==> config.mk <==
export PLATFORM = ihp-sg13g2
export DESIGN_NAME = ps2_kbd_matrix
export DESIGN_NICKNAME = d
export VERILOG_FILES = /design/src/rtl/ps2_kbd_matrix.sv
export SDC_FILE = /design/constraint.sdc
export NUM_CORES = 1
export LEC_CHECK = 0
export BUFFER_PORTS_ARGS = -buffer_cell sg13g2_buf_2
export CORE_AREA = 18 18 167 170
export DETAILED_ROUTE_END_ITERATION = 7
export DIE_AREA = 0 0 185 188
export PLACE_DENSITY = 0.78
export SYNTH_ARGS = -nofsm -noshare
export SYNTH_HDL_FRONTEND = slang
export SYNTH_SLANG_ARGS = --single-unit
==> constraint.sdc <==
create_clock -name mck -period 1.1 [get_ports mck]
set_input_delay 0.22 -clock mck [delete_from_list [all_inputs] [get_ports mck]]
set_output_delay 0.22 -clock mck [all_outputs]
set_load 0.01 [all_outputs]
==> src/rtl/ps2_kbd_matrix.sv <==
// ps2_kbd_matrix
//   Receives a PS/2 scan-code set 2 keyboard stream and maintains the 64-bit
//   key matrix read by the Blink keyboard port. Scan codes are looked up in an
//   external ROM (1-cycle read latency) that returns {valid, index[5:0]}.
//
// Ports
//   mck       master clock (9.83MHz), rising edge
//   rin_n     asynchronous active-low reset
//   ps2_clk   PS/2 clock, asynchronous to mck
//   ps2_dat   PS/2 data, asynchronous to mck
//   map_addr  ROM address {ext, scancode}
//   map_data  ROM data {valid, index[5:0]}, valid 1 cycle after map_addr
//   kbmat     key matrix, bit 8*row+col is 1 while the key is held
//   kb_any    registered OR of kbmat
//   kb_event  1-cycle pulse when a kbmat bit is written
//   kb_err    1-cycle pulse on framing, parity or timeout error
module ps2_kbd_matrix #(
    parameter int SYNC_STAGES = 2,
    parameter int TIMEOUT     = 9830
) (
    input  logic        mck,
    input  logic        rin_n,
    input  logic        ps2_clk,
    input  logic        ps2_dat,
    output logic [8:0]  map_addr,
    input  logic [6:0]  map_data,
    output logic [63:0] kbmat,
    output logic        kb_any,
    output logic        kb_event,
    output logic        kb_err
);

    localparam int TW = $clog2(TIMEOUT + 1);

    // ---------------- input synchronisers and edge detect ----------------
    // Reset to 0 so that an idle-high line after reset looks like a rising
    // edge, never a spurious falling one.
    logic [SYNC_STAGES-1:0] clk_sync, dat_sync;
    logic                   clk_q;
    logic                   clk_s, dat_s, fall;

    always_ff @(posedge mck or negedge rin_n) begin
        if (!rin_n) begin
            clk_sync <= '0;
            dat_sync <= '0;
            clk_q    <= 1'b0;
        end else begin
            clk_sync <= {clk_sync[SYNC_STAGES-2:0], ps2_clk};
            dat_sync <= {dat_sync[SYNC_STAGES-2:0], ps2_dat};
            clk_q    <= clk_s;
        end
    end

    assign clk_s = clk_sync[SYNC_STAGES-1];
    assign dat_s = dat_sync[SYNC_STAGES-1];
    assign fall  = clk_q & ~clk_s;

    // ---------------- receive FSM ----------------
    typedef enum logic {RX_IDLE, RX_BITS} rx_t;
    rx_t           rx_state, rx_next;
    logic [3:0]    bitcnt;
    logic [10:0]   shreg;
    logic [10:0]   frame;
    logic [TW-1:0] tcnt;
    logic          frame_done, frame_ok, tmo;
    logic          byte_rdy;
    logic [7:0]    rx_byte;

    // Frame view including the bit arriving this cycle: LSB-first shift, so
    // after 11 shifts frame[0]=start, [8:1]=data, [9]=parity, [10]=stop.
    assign frame    = {dat_s, shreg[10:1]};
    assign frame_ok = ~frame[0] & frame[10] & (^frame[9:1]);

    always_comb begin
        rx_next    = rx_state;
        frame_done = 1'b0;
        tmo        = 1'b0;
        case (rx_state)
            RX_IDLE: if (fall) rx_next = RX_BITS;
            RX_BITS: begin
                if (fall) begin
                    if (bitcnt == 4'd10) begin
                        frame_done = 1'b1;
                        rx_next    = RX_IDLE;
                    end
                end else if (tcnt == TW'(TIMEOUT)) begin
                    // edge has priority over the timeout
                    tmo     = 1'b1;
                    rx_next = RX_IDLE;
                end
            end
            default: rx_next = RX_IDLE;
        endcase
    end

    always_ff @(posedge mck or negedge rin_n) begin
        if (!rin_n) begin
            rx_state <= RX_IDLE;
            bitcnt   <= '0;
            shreg    <= '0;
            tcnt     <= '0;
            byte_rdy <= 1'b0;
            rx_byte  <= '0;
            kb_err   <= 1'b0;
        end else begin
            rx_state <= rx_next;
            if (fall) shreg <= frame;
            if (rx_next == RX_IDLE) bitcnt <= '0;
            else if (fall)          bitcnt <= bitcnt + 4'd1;
            if (fall || rx_state == RX_IDLE) tcnt <= '0;
            else if (tcnt != TW'(TIMEOUT))   tcnt <= tcnt + 1'b1;
            byte_rdy <= frame_done & frame_ok;
            if (frame_done) rx_byte <= frame[8:1];
            kb_err   <= (frame_done & ~frame_ok) | tmo;
        end
    end

    // ---------------- decode FSM ----------------
    typedef enum logic [1:0] {D_IDLE, D_LOOK, D_APPLY, D_SKIP} d_t;
    d_t         d_state, d_next;
    logic       ext, brk, pfx;
    logic [2:0] skip;
    logic       set_ext, set_brk, clr_pfx, clr_mat, load_addr, load_skip, apply;

    assign pfx = ext | brk;

    always_comb begin
        d_next    = d_state;
        set_ext   = 1'b0;
        set_brk   = 1'b0;
        clr_pfx   = 1'b0;
        clr_mat   = 1'b0;
        load_addr = 1'b0;
        load_skip = 1'b0;
        apply     = 1'b0;
        case (d_state)
            D_IDLE: if (byte_rdy) begin
                case (rx_byte)
                    8'hE0: set_ext = 1'b1;
                    8'hF0: set_brk = 1'b1;
                    8'hE1: begin
                        load_skip = 1'b1;
                        d_next    = D_SKIP;
                    end
                    8'h00, 8'hFF: begin
                        clr_mat = 1'b1;
                        clr_pfx = 1'b1;
                    end
                    default: begin
                        if (rx_byte == 8'hAA && !pfx) begin
                            clr_mat = 1'b1;
                        end else if ((rx_byte == 8'hFA || rx_byte == 8'hFE ||
                                      rx_byte == 8'hEE) && !pfx) begin
                            // keyboard protocol responses, not keys
                        end else if (ext && (rx_byte == 8'h12 || rx_byte == 8'h59)) begin
                            clr_pfx = 1'b1;
                        end else begin
                            load_addr = 1'b1;
                            d_next    = D_LOOK;
                        end
                    end
                endcase
            end
            D_LOOK:  d_next = D_APPLY;
            D_APPLY: begin
                apply   = map_data[6];
                clr_pfx = 1'b1;
                d_next  = D_IDLE;
            end
            D_SKIP: if (byte_rdy && skip <= 3'd1) begin
                clr_pfx = 1'b1;
                d_next  = D_IDLE;
            end
            default: d_next = D_IDLE;
        endcase
    end

    always_ff @(posedge mck or negedge rin_n) begin
        if (!rin_n) begin
            d_state  <= D_IDLE;
            ext      <= 1'b0;
            brk      <= 1'b0;
            skip     <= '0;
            map_addr <= '0;
            kbmat    <= '0;
            kb_event <= 1'b0;
            kb_any   <= 1'b0;
        end else begin
            d_state <= d_next;
            if (clr_pfx)      ext <= 1'b0;
            else if (set_ext) ext <= 1'b1;
            if (clr_pfx)      brk <= 1'b0;
            else if (set_brk) brk <= 1'b1;
            if (load_skip)                         skip <= 3'd7;
            else if (d_state == D_SKIP && byte_rdy) skip <= skip - 3'd1;
            if (load_addr) map_addr <= {ext, rx_byte};
            if (clr_mat)    kbmat <= '0;
            else if (apply) kbmat[map_data[5:0]] <= ~brk;
            kb_event <= apply;
            kb_any   <= |kbmat;
        end
    end

endmodule

---- After elaboration in Yosys (flattened, before gate mapping) ----
Cells that the tools add are included.
storage, ports and cells
  output and inout port bits .............. 76
  register bits after elaboration ......... 127
  input port bits ......................... 11
  logic and storage cells ................. 144
cells by class
  reductions and logical operators ........ 25
  muxes and demuxes ....................... 60
  order comparisons ....................... 3
  $add $sub $neg .......................... 3
  eq/ne operators ......................... 23
  bitwise gates (word level) .............. 12
operators by type and width
  cell                   number
  $mux 64                2
  $bwmux 64              1
  $eq 8x8->1 const B     8
  $reduce_or 64->1       1
  $mux 1                 39
  $mux 14                2
  $add 14x1->14 const B  1
  $eq 14x14->1 const B   1
  $ne 14x14->1 const B   1
  $mux 2                 5
  $reduce_bool 2->1      5
  $ne 3x2->1 const B     3
  $reduce_xor 9->1       1
  $eq 8x5->1 const B     1
  $eq 8x7->1 const B     1
  $logic_not 8->1        1
  $mux 4                 2
  $ne 2x2->1 const B     4
  $pmux 2 s4             1
  $lt 6x7->1 const B     1
  $demux 1 s6            1
  $ge 6x1->1 const B     1
  $logic_and 1x1->1      6
  $mux 3                 2
  20 further kinds       35

---- Longest topological paths before layout ----
Gate-level depths: netlist of the first run.
  depth in word-level cells ............... 10
  mapped depth ............................ 8
  gate-level depth less buffers ........... 5

---- Least setup slack after synthesis of the first run ----
No wires, ideal clock.
  kind .................................... register to register
  start point ............................. register brk
  end point ............................... register map_addr[2]
  data required time ...................... 0.978 ns
  slack ................................... -0.062 ns
  period minus slack after synthesis ...... 1.162 ns
  arrival time ............................ 1.040 ns
  stages on the path, launching flop included .. 8
  setup time .............................. 0.122 ns
  path through ............................ dfrbpq_1 -> buf_8 -> nor3_2 -> nand4_1 -> a221oi_1 -> or4_1 -> buf_8 -> mux2_1
on the way
  word-level cells in the longest chain between the ends .. 8
  elaborated cells on any way between the ends .. 9
RTL lines
  what                    line      RTL
  start, declared         121       logic ext, brk, pfx;
  start signal, assigned  182       brk <= 1'b0;
  start signal, assigned  192       if (clr_pfx) brk <= 1'b0;
  start signal, assigned  193       else if (set_brk) brk <= 1'b1;
  $or 1x1->1 *            125       assign pfx = ext | brk;
  $logic_not 1->1 *       150, 153
  $logic_and 1x1->1       153       rx_byte == 8'hEE) && !pfx) begin
  $mux 1                  152       end else if ((rx_byte == 8'hFA || rx_byte == 8'hFE ||
  $mux 1 *                150       if (rx_byte == 8'hAA && !pfx) begin
  $mux 1 *                138       case (rx_byte)
  $mux 1 *                137       D_IDLE: if (byte_rdy) begin
  $mux 1 *                136       case (d_state)
  end signal, assigned    196       if (load_addr) map_addr <= {ext, rx_byte};
  end, declared           25        output logic [8:0] map_addr,
Every way passes the cells marked *; elsewhere a longest branch is shown, timed or not.
A chain may end at the register's enable or synchronous reset.

---- Worst setup path after layout of the first run ----
  start point ............................. register rx_byte[2]
  end point ............................... register map_addr[3]
on the way
  word-level cells in the longest chain between the ends .. 9
  elaborated cells on any way between the ends .. 24
RTL lines
  what                                                   line      RTL
  start, declared                                        67        logic [7:0] rx_byte;
  start signal, assigned                                 113       if (frame_done) rx_byte <= frame[8:1];
  $eq 8x5->1, or another cell as far along               155       end else if (ext && (rx_byte == 8'h12 || rx_byte == 8'h59)) begin
  $logic_or 1x1->1 (on tied branches)                    155, 152
  $logic_and 1x1->1 or $logic_or 1x1->1 (tied branches)  155, 152
  $mux 1 or $logic_and 1x1->1 (tied branches)            155, 153
  $mux 1                                                 152
  $mux 1                                                 150
  $mux 1 *                                               138
  $mux 1 *                                               137
  $mux 1 *                                               136
Marks and branches as above.

==> results of run 1 <==
-- per-layer routing --
metal   share of wire (%)  track usage, %  vias up
Metal5              0.027               0        -
Metal4                5.7           0.515        2
Metal3                 40            13.8      236
Metal2                 55            27.0     2796
Metal1                  -               -     2763
-- cell usage in the layout, fill, tap and decap left out, drive strengths merged, types with 12 or more instances in the layout --
cell,n
dfrbpq,126
mux2,22
buf,299
nor2,23
nand4,13
inv,18
a21oi,75
nor2b,12
xnor2,15
nor4,21
o21ai,78
nand2,20
or3,67
-- repair_timing --
action                                  in CTS  in global routing
gates resized for setup                     78                 48
pin swaps                                   18                 27
setup buffers                               36                 15
endpoints found under the setup margin      79                101
hold buffers                                 2                  0
cloned                                       0                  0
endpoints found under the hold margin        2                  0
-- state kept, by name, summed over array words and instances, names as in the netlist --
| register | count |
|---|---|
| bitcnt | 4 |
| brk | 1 |
| byte_rdy | 1 |
| clk_q | 1 |
| clk_sync | 2 |
| d_state | 2 |
| dat_sync | 2 |
| ext | 1 |
| kb_any | 1 |
| kb_err | 1 |
| kb_event | 1 |
| kbmat | 64 |
| map_addr | 9 |
| rx_byte | 8 |
| rx_state | 1 |
| shreg | 10 |
| skip | 3 |
| tcnt | 14 |
-- how the worst min path moves through the flow --
stage / start / end / slack (ns) / depth (start not counted)
finish: map_data[6] / kb_event$_DFF_PN0_ / 0.04 / 2
global route: map_data[6] / kb_event$_DFF_PN0_ / 0.03 / 2
CTS: map_data[6] / kb_event$_DFF_PN0_ / 0.02 / 2
detailed placement: clk_sync[0]$_DFF_PN0_ / clk_sync[1]$_DFF_PN0_ / 0.19 / 0
global placement: dat_sync[0]$_DFF_PN0_ / dat_sync[1]$_DFF_PN0_ / 0.19 / 0
floorplan: clk_sync[0]$_DFF_PN0_ / clk_sync[1]$_DFF_PN0_ / 0.18 / 0
-- layout make-up --
class                   count  area, um^2  share of cell area (%)
clock buffers              49        1500                    9.74
multi-input cells         410        4780                    31.0
inverters                  16        87.1                   0.564
clock inverters             2        10.9                  0.0705
repair buffers            252        2860                    18.5
flip-flops and latches    126        6200                    40.2
-- kinds of logic (layout without fill, tap and decap cells) --
group / count (synthesis) / in the layout / synth area share [%]
AO/OA/AOI/OAI: 159 / 159 / 12.9
XOR/XNOR: 23 / 23 / 2.96
buffers and inverters: 76 / 319 / 6.29
flip-flops: 126 / 126 / 54.7
multiplexers: 22 / 22 / 3.54
AND/OR/NAND/NOR: 206 / 206 / 19.5
-- per-stage QoR --
step	hold WS, ns	instance area (um^2)
floorplan	0.184	11300
global placement	0.189	12900
detailed placement	0.191	12900
CTS	0.0202	15100
global route	0.0274	15400
finish	0.0378	15400
-- power by group through the flow --
stage | sequential (mW) | clock [mW] | combinational [mW]
2_1_floorplan | 6.79 | 0 | 0.679
3_3_place_gp | 6.83 | 0 | 0.918
3_5_place_dp | 6.85 | 0 | 0.981
4_1_cts | 6.81 | 6.08 | 1.02
5_1_grt | 6.86 | 6.33 | 1.29
6_report | 6.83 | 6.07 | 1.19
==> flow_summary_export.csv, run 1 <==
group,metric,value,unit
outcome,status,"finished, violations left",
outcome,violations,"max-fanout violations, negative setup slack",
yosys,yosys_most_used_dff,"dfrbpq_1",
yosys,ys_seq_area_share,54.7,%
cts,tritoncts,"built",
yosys,syn_inst,612,
sta,drv_fanout,1,
yosys,synth_nets,623,
job,drv_cap,0,
placement,place_hpwl,17800,um
detailed_routing,routed_wl,26300,um
sta,post-route-period-util,114,%
sta,max_freq,798,MHz
critical_path,cpMaxStageDelayCell,"nor4_2",
yosys,ys_warn_count,1,
detailed_routing,dr.pass1.iters,5,
critical_path,cp-end-kind,"flip-flop",
critical_path,r2r_setup_slack,-0.15,ns
yosys,synth_top_cell_area_share,54.7,%
power,swShare,18.1,%
detailed_routing,wl_per_cell,30.8,um
floorplan,coreArea,0.0219,mm^2
yosys,synth.area.top_cells,"dfrbpq_1 (55%), or3_1 (7.5%), o21ai_1 (6.3%), a21oi_1 (6.0%), mux2_1 (3.5%)",
yosys,netlist-cell-type-count,32,
cts,cts.sinks,126,
critical_path,worst-path-stages,6,
layout,drive_above_1_share,34.9,%
power,p_int,11.5,mW
sta,maxSlewHeadroom,89.3,%
layout,n_antenna_cell,0,
power,power.net_switching,2.55,mW
placement,gp_congestion,0.485,
sta,timing.final.hold_violations,0,
yosys,synth_area,0.0113,mm^2
floorplan,fp.dieH,188,um
critical_path,cp.arrival,1.50,ns
critical_path,cp_data_required_time,1.34,ns
sta,rsz0062_at_grt,"true",
power,vdd_ir_drop_max,0.0223,V
critical_path,cp_slowest_stage_delay,0.23,ns
detailed_routing,drc,0,
global_route,grt-ovfl-total,0,
power,combPwrFrac,8.4,%
critical_path,setup.worst_path.class,"flip-flop to flip-flop",
critical_path,cp_max_fo,8,
floorplan,die_w,185,um
detailed_routing,viasPerCell,6.78,
power,clkPwrFrac,43.1,%
detailed_routing,drtIter0Drc,508,
critical_path,r2r-start,"rx_byte[2]$_DFFE_PN0P_",
sta,fin_ws,-0.153,ns
floorplan,row_count,39,
layout,area_growth,36.9,%
yosys,avgSynthCellArea,18.4,um^2
detailed_routing,wl_metal4,1510,um
yosys,yosysTopAreaCell,"dfrbpq_1",
cts,worstSkewPairLatency,0.37,ns
global_route,grt_pass1_wl,40300,um
sta,setup_viol,72,
placement,place_inst,777,
layout,fill_cells,931,
critical_path,ff2ff_path_depth,6,
yosys,ys_seq_elements,126,
cts,max-clock-path-buffers,3,
cts,clockRootBuffer,"buf_8",
critical_path,crit_start,"rx_byte[2]$_DFFE_PN0P_",
power,seqPwrFrac,48.5,%
placement,portBuffers,86,
sta,worst_pin_slew,0.269,ns
placement,place_ws,-0.140,ns
floorplan,initial_core_util,51.6,%
floorplan,dieArea,0.0348,mm^2
floorplan,tap_cells,0,
sta,tns,-5.39,ns
sta,drv_slew,0,
cts,cts_max_level,5,
power,fin_total_pwr,14.1,mW
sta,post-route-min-period,1.25,ns
cts,numCtsBuffers,49,
sta,finalClockSkew,0.0103,ns
detailed_routing,antenna_left,0,
worst_hold_path,hold_class,"input port to flip-flop",
power,power_leakage,553,nW
global_route,antenna_found_initial,0,
cts,clkTransAtPathRegs,0.02,ns
critical_path,crit_chain,"nor4_2 > nor2_2 > a221oi_1 > or4_1 > buf_8 > mux2_1",
power,powerDensity,913,mW/mm^2
layout,fin_util,70.6,%
global_route,track_usage,9.99,%
global_route,grt_max_degree,17,
critical_path,crit_path_start_kind,"flip-flop",
critical_path,cp_top_family,"simple AND/OR/NAND/NOR gates",
detailed_routing,dr_wl_metal3,10400,um
detailed_routing,wl_metal2,14400,um
yosys,synth.most_common_cell,"dfrbpq_1",
layout,nets,866,
detailed_routing,vias,5797,
layout,final_cells,855,
yosys,yosys-top-cells-count,"dfrbpq_1 (126), o21ai_1 (78), a21oi_1 (75)",
critical_path,r2r-end,"map_addr[3]$_DFFE_PN0P_",
floorplan,ios,87,
critical_path,cp-endpoint,"map_addr[3]$_DFFE_PN0P_",
critical_path,worst-path-buf-inv,1,
global_route,grt_pass1_vias,5696,
(Power assumes the default switching activity.)
==> run 2, diff against run 1 <==
RECOVER_POWER = 50   (was unset)
==> run 2 against run 1 <==
Effect of this change: the run still ends with max-fanout violations, negative setup slack unresolved; sequential share of layout area is 0.18 points higher; largest power group unchanged; sequential power hardly changed; critical path type unchanged; non-clock buffer count stayed put; critical endpoint unchanged; via count is 0.74% lower; total power is 0.15% lower; highest routed layer is now Metal4; routed wire length hardly changed.
==> flow_summary_export.csv, run 2 (synthesis gave the netlist of run 1 again) <==
group,metric,value,unit
outcome,status,"finished, violations left",
outcome,violations,"max-fanout violations, negative setup slack",
layout,fin_util,70.3,%
placement,gp_congestion,0.485,
sta,setup_viol,72,
sta,tns,-5.51,ns
sta,rsz0062_at_grt,"true",
power,swShare,18.1,%
placement,post_dp_cell_area,0.0129,mm^2
cts,cts.sinks,126,
sta,finalClockSkew,0.0100,ns
placement,place_ws,-0.140,ns
sta,post-route-min-period,1.25,ns
layout,final_area,0.0154,mm^2
sta,max_freq,801,MHz
floorplan,initial_core_util,51.6,%
cts,max-clock-path-buffers,3,
critical_path,crit_path_start_kind,"flip-flop",
layout,top_register,"kbmat",
sta,post-route-period-util,113,%
sta,fin_ws,-0.148,ns
layout,final_cells,855,
sta,maxSlewHeadroom,89.0,%
sta,drv_fanout,1,
detailed_routing,drtIter0Drc,473,
placement,place_inst,777,
critical_path,cp_max_fo,8,
placement,place_hpwl,17800,um
global_route,grt_pass1_wl,40300,um
power,vdd_ir_drop_max,0.0223,V
layout,drive_above_1_share,33.0,%
sta,worst_hold_slack,0.0355,ns
detailed_routing,vias,5754,
layout,area_growth,36.2,%
sta,drv_slew,0,
power,p_int,11.5,mW
floorplan,tap_cells,0,
power,combPwrFrac,8.3,%
global_route,grt_max_degree,17,
cts,clkTransAtPathRegs,0.02,ns
floorplan,ios,87,
detailed_routing,viasPerCell,6.73,
critical_path,setup.worst_path.class,"flip-flop to flip-flop",
global_route,track_usage,9.99,%
cts,tritoncts,"built",
detailed_routing,antenna_left,0,
power,fin_total_pwr,14.1,mW
critical_path,r2r_setup_slack,-0.15,ns
floorplan,dieArea,0.0348,mm^2
global_route,grt_pass1_vias,5696,
floorplan,coreArea,0.0219,mm^2
detailed_routing,dr.pass1.iters,4,
sta,worst_pin_slew,0.276,ns
layout,nets,866,
detailed_routing,drc,0,
global_route,antenna_found_initial,0,
critical_path,cp_data_required_time,1.34,ns
sta,timing.final.hold_violations,0,
floorplan,fp.dieH,188,um
detailed_routing,wl_per_cell,30.8,um
placement,portBuffers,86,
power,clkPwrFrac,43.1,%
power,power.net_switching,2.55,mW
critical_path,cp-end-kind,"flip-flop",
cts,cts_max_level,5,
detailed_routing,routed_wl,26300,um
job,drv_cap,0,
critical_path,cp.arrival,1.49,ns
floorplan,die_w,185,um
power,powerDensity,915,mW/mm^2
power,seqPwrFrac,48.6,%
power,power_leakage,554,nW
cts,numCtsBuffers,49,
cts,clockRootBuffer,"buf_8",
cts,worstSkewPairLatency,0.37,ns
global_route,grt-ovfl-total,0,
layout,reg_top3,"kbmat (64), tcnt (14), shreg (10)",
floorplan,row_count,39,
layout,n_antenna_cell,0,
layout,largest_reg_flops,64,
layout,mostFrequentLayoutCell,"dfrbpq_1",
layout,mostFrequentLayoutCells,"dfrbpq_1 (112), buf_1 (109), buf_2 (105)",
worst_hold_path,hold_class,"input port to flip-flop",
[run 2: repair_timing]
item / in CTS / in global routing
hold buffers: 2 / 0
gates resized for setup: 78 / 48
pin swaps: 18 / 27
setup buffers: 36 / 15
endpoints found under the setup margin: 79 / 101
endpoints found under the hold margin: 2 / 0
[run 2: layer usage]
layer | track usage [%] | up-vias | routed length [um]
Metal5 | 0 | - | 0
Metal4 | 0.515 | 0 | 1410
Metal1 | - | 2766 | -
Metal3 | 13.8 | 217 | 10300
Metal2 | 27.0 | 2771 | 14600
[run 2: final timing paths]
path,start,end,cells past startpoint
max reg2reg,ext$_DFFE_PN0P_,map_addr[3]$_DFFE_PN0P_,6
min in group asynchronous,rin_n,map_addr[3]$_DFFE_PN0P_,2
max in group asynchronous,rin_n,kbmat[35]$_DFFE_PN0P_,3
min reg2reg,clk_sync[0]$_DFF_PN0_,clk_sync[1]$_DFF_PN0_,0
max,ext$_DFFE_PN0P_,map_addr[3]$_DFFE_PN0P_,6
min,map_data[6],kb_event$_DFF_PN0_,2
[run 2: power groups by stage]
stage          logic, mW  registers (mW)  clock network [mW]
3_3_place_gp       0.918            6.83                   0
3_5_place_dp       0.981            6.85                   0
4_1_cts             1.02            6.81                6.08
2_1_floorplan      0.679            6.79                   0
6_report            1.17            6.83                6.06
5_1_grt             1.27            6.86                6.33
[run 2: worst max-delay path: stages (launching register included)]
cell	delay, ns
dfrbpq_1	0.18
nor3_2	0.12
nand4_1	0.16
a221oi_1	0.22
or4_1	0.17
buf_8	0.10
mux2_1	0.16
[run 2: area by class of cell]
class / instances / area [um^2]
clock buffer: 49 / 1500
multi-input combinational: 410 / 4780
timing repair buffer: 252 / 2790
inverter: 16 / 87.1
fill: 939 / 6500
clock inverter: 2 / 10.9
sequential: 126 / 6200
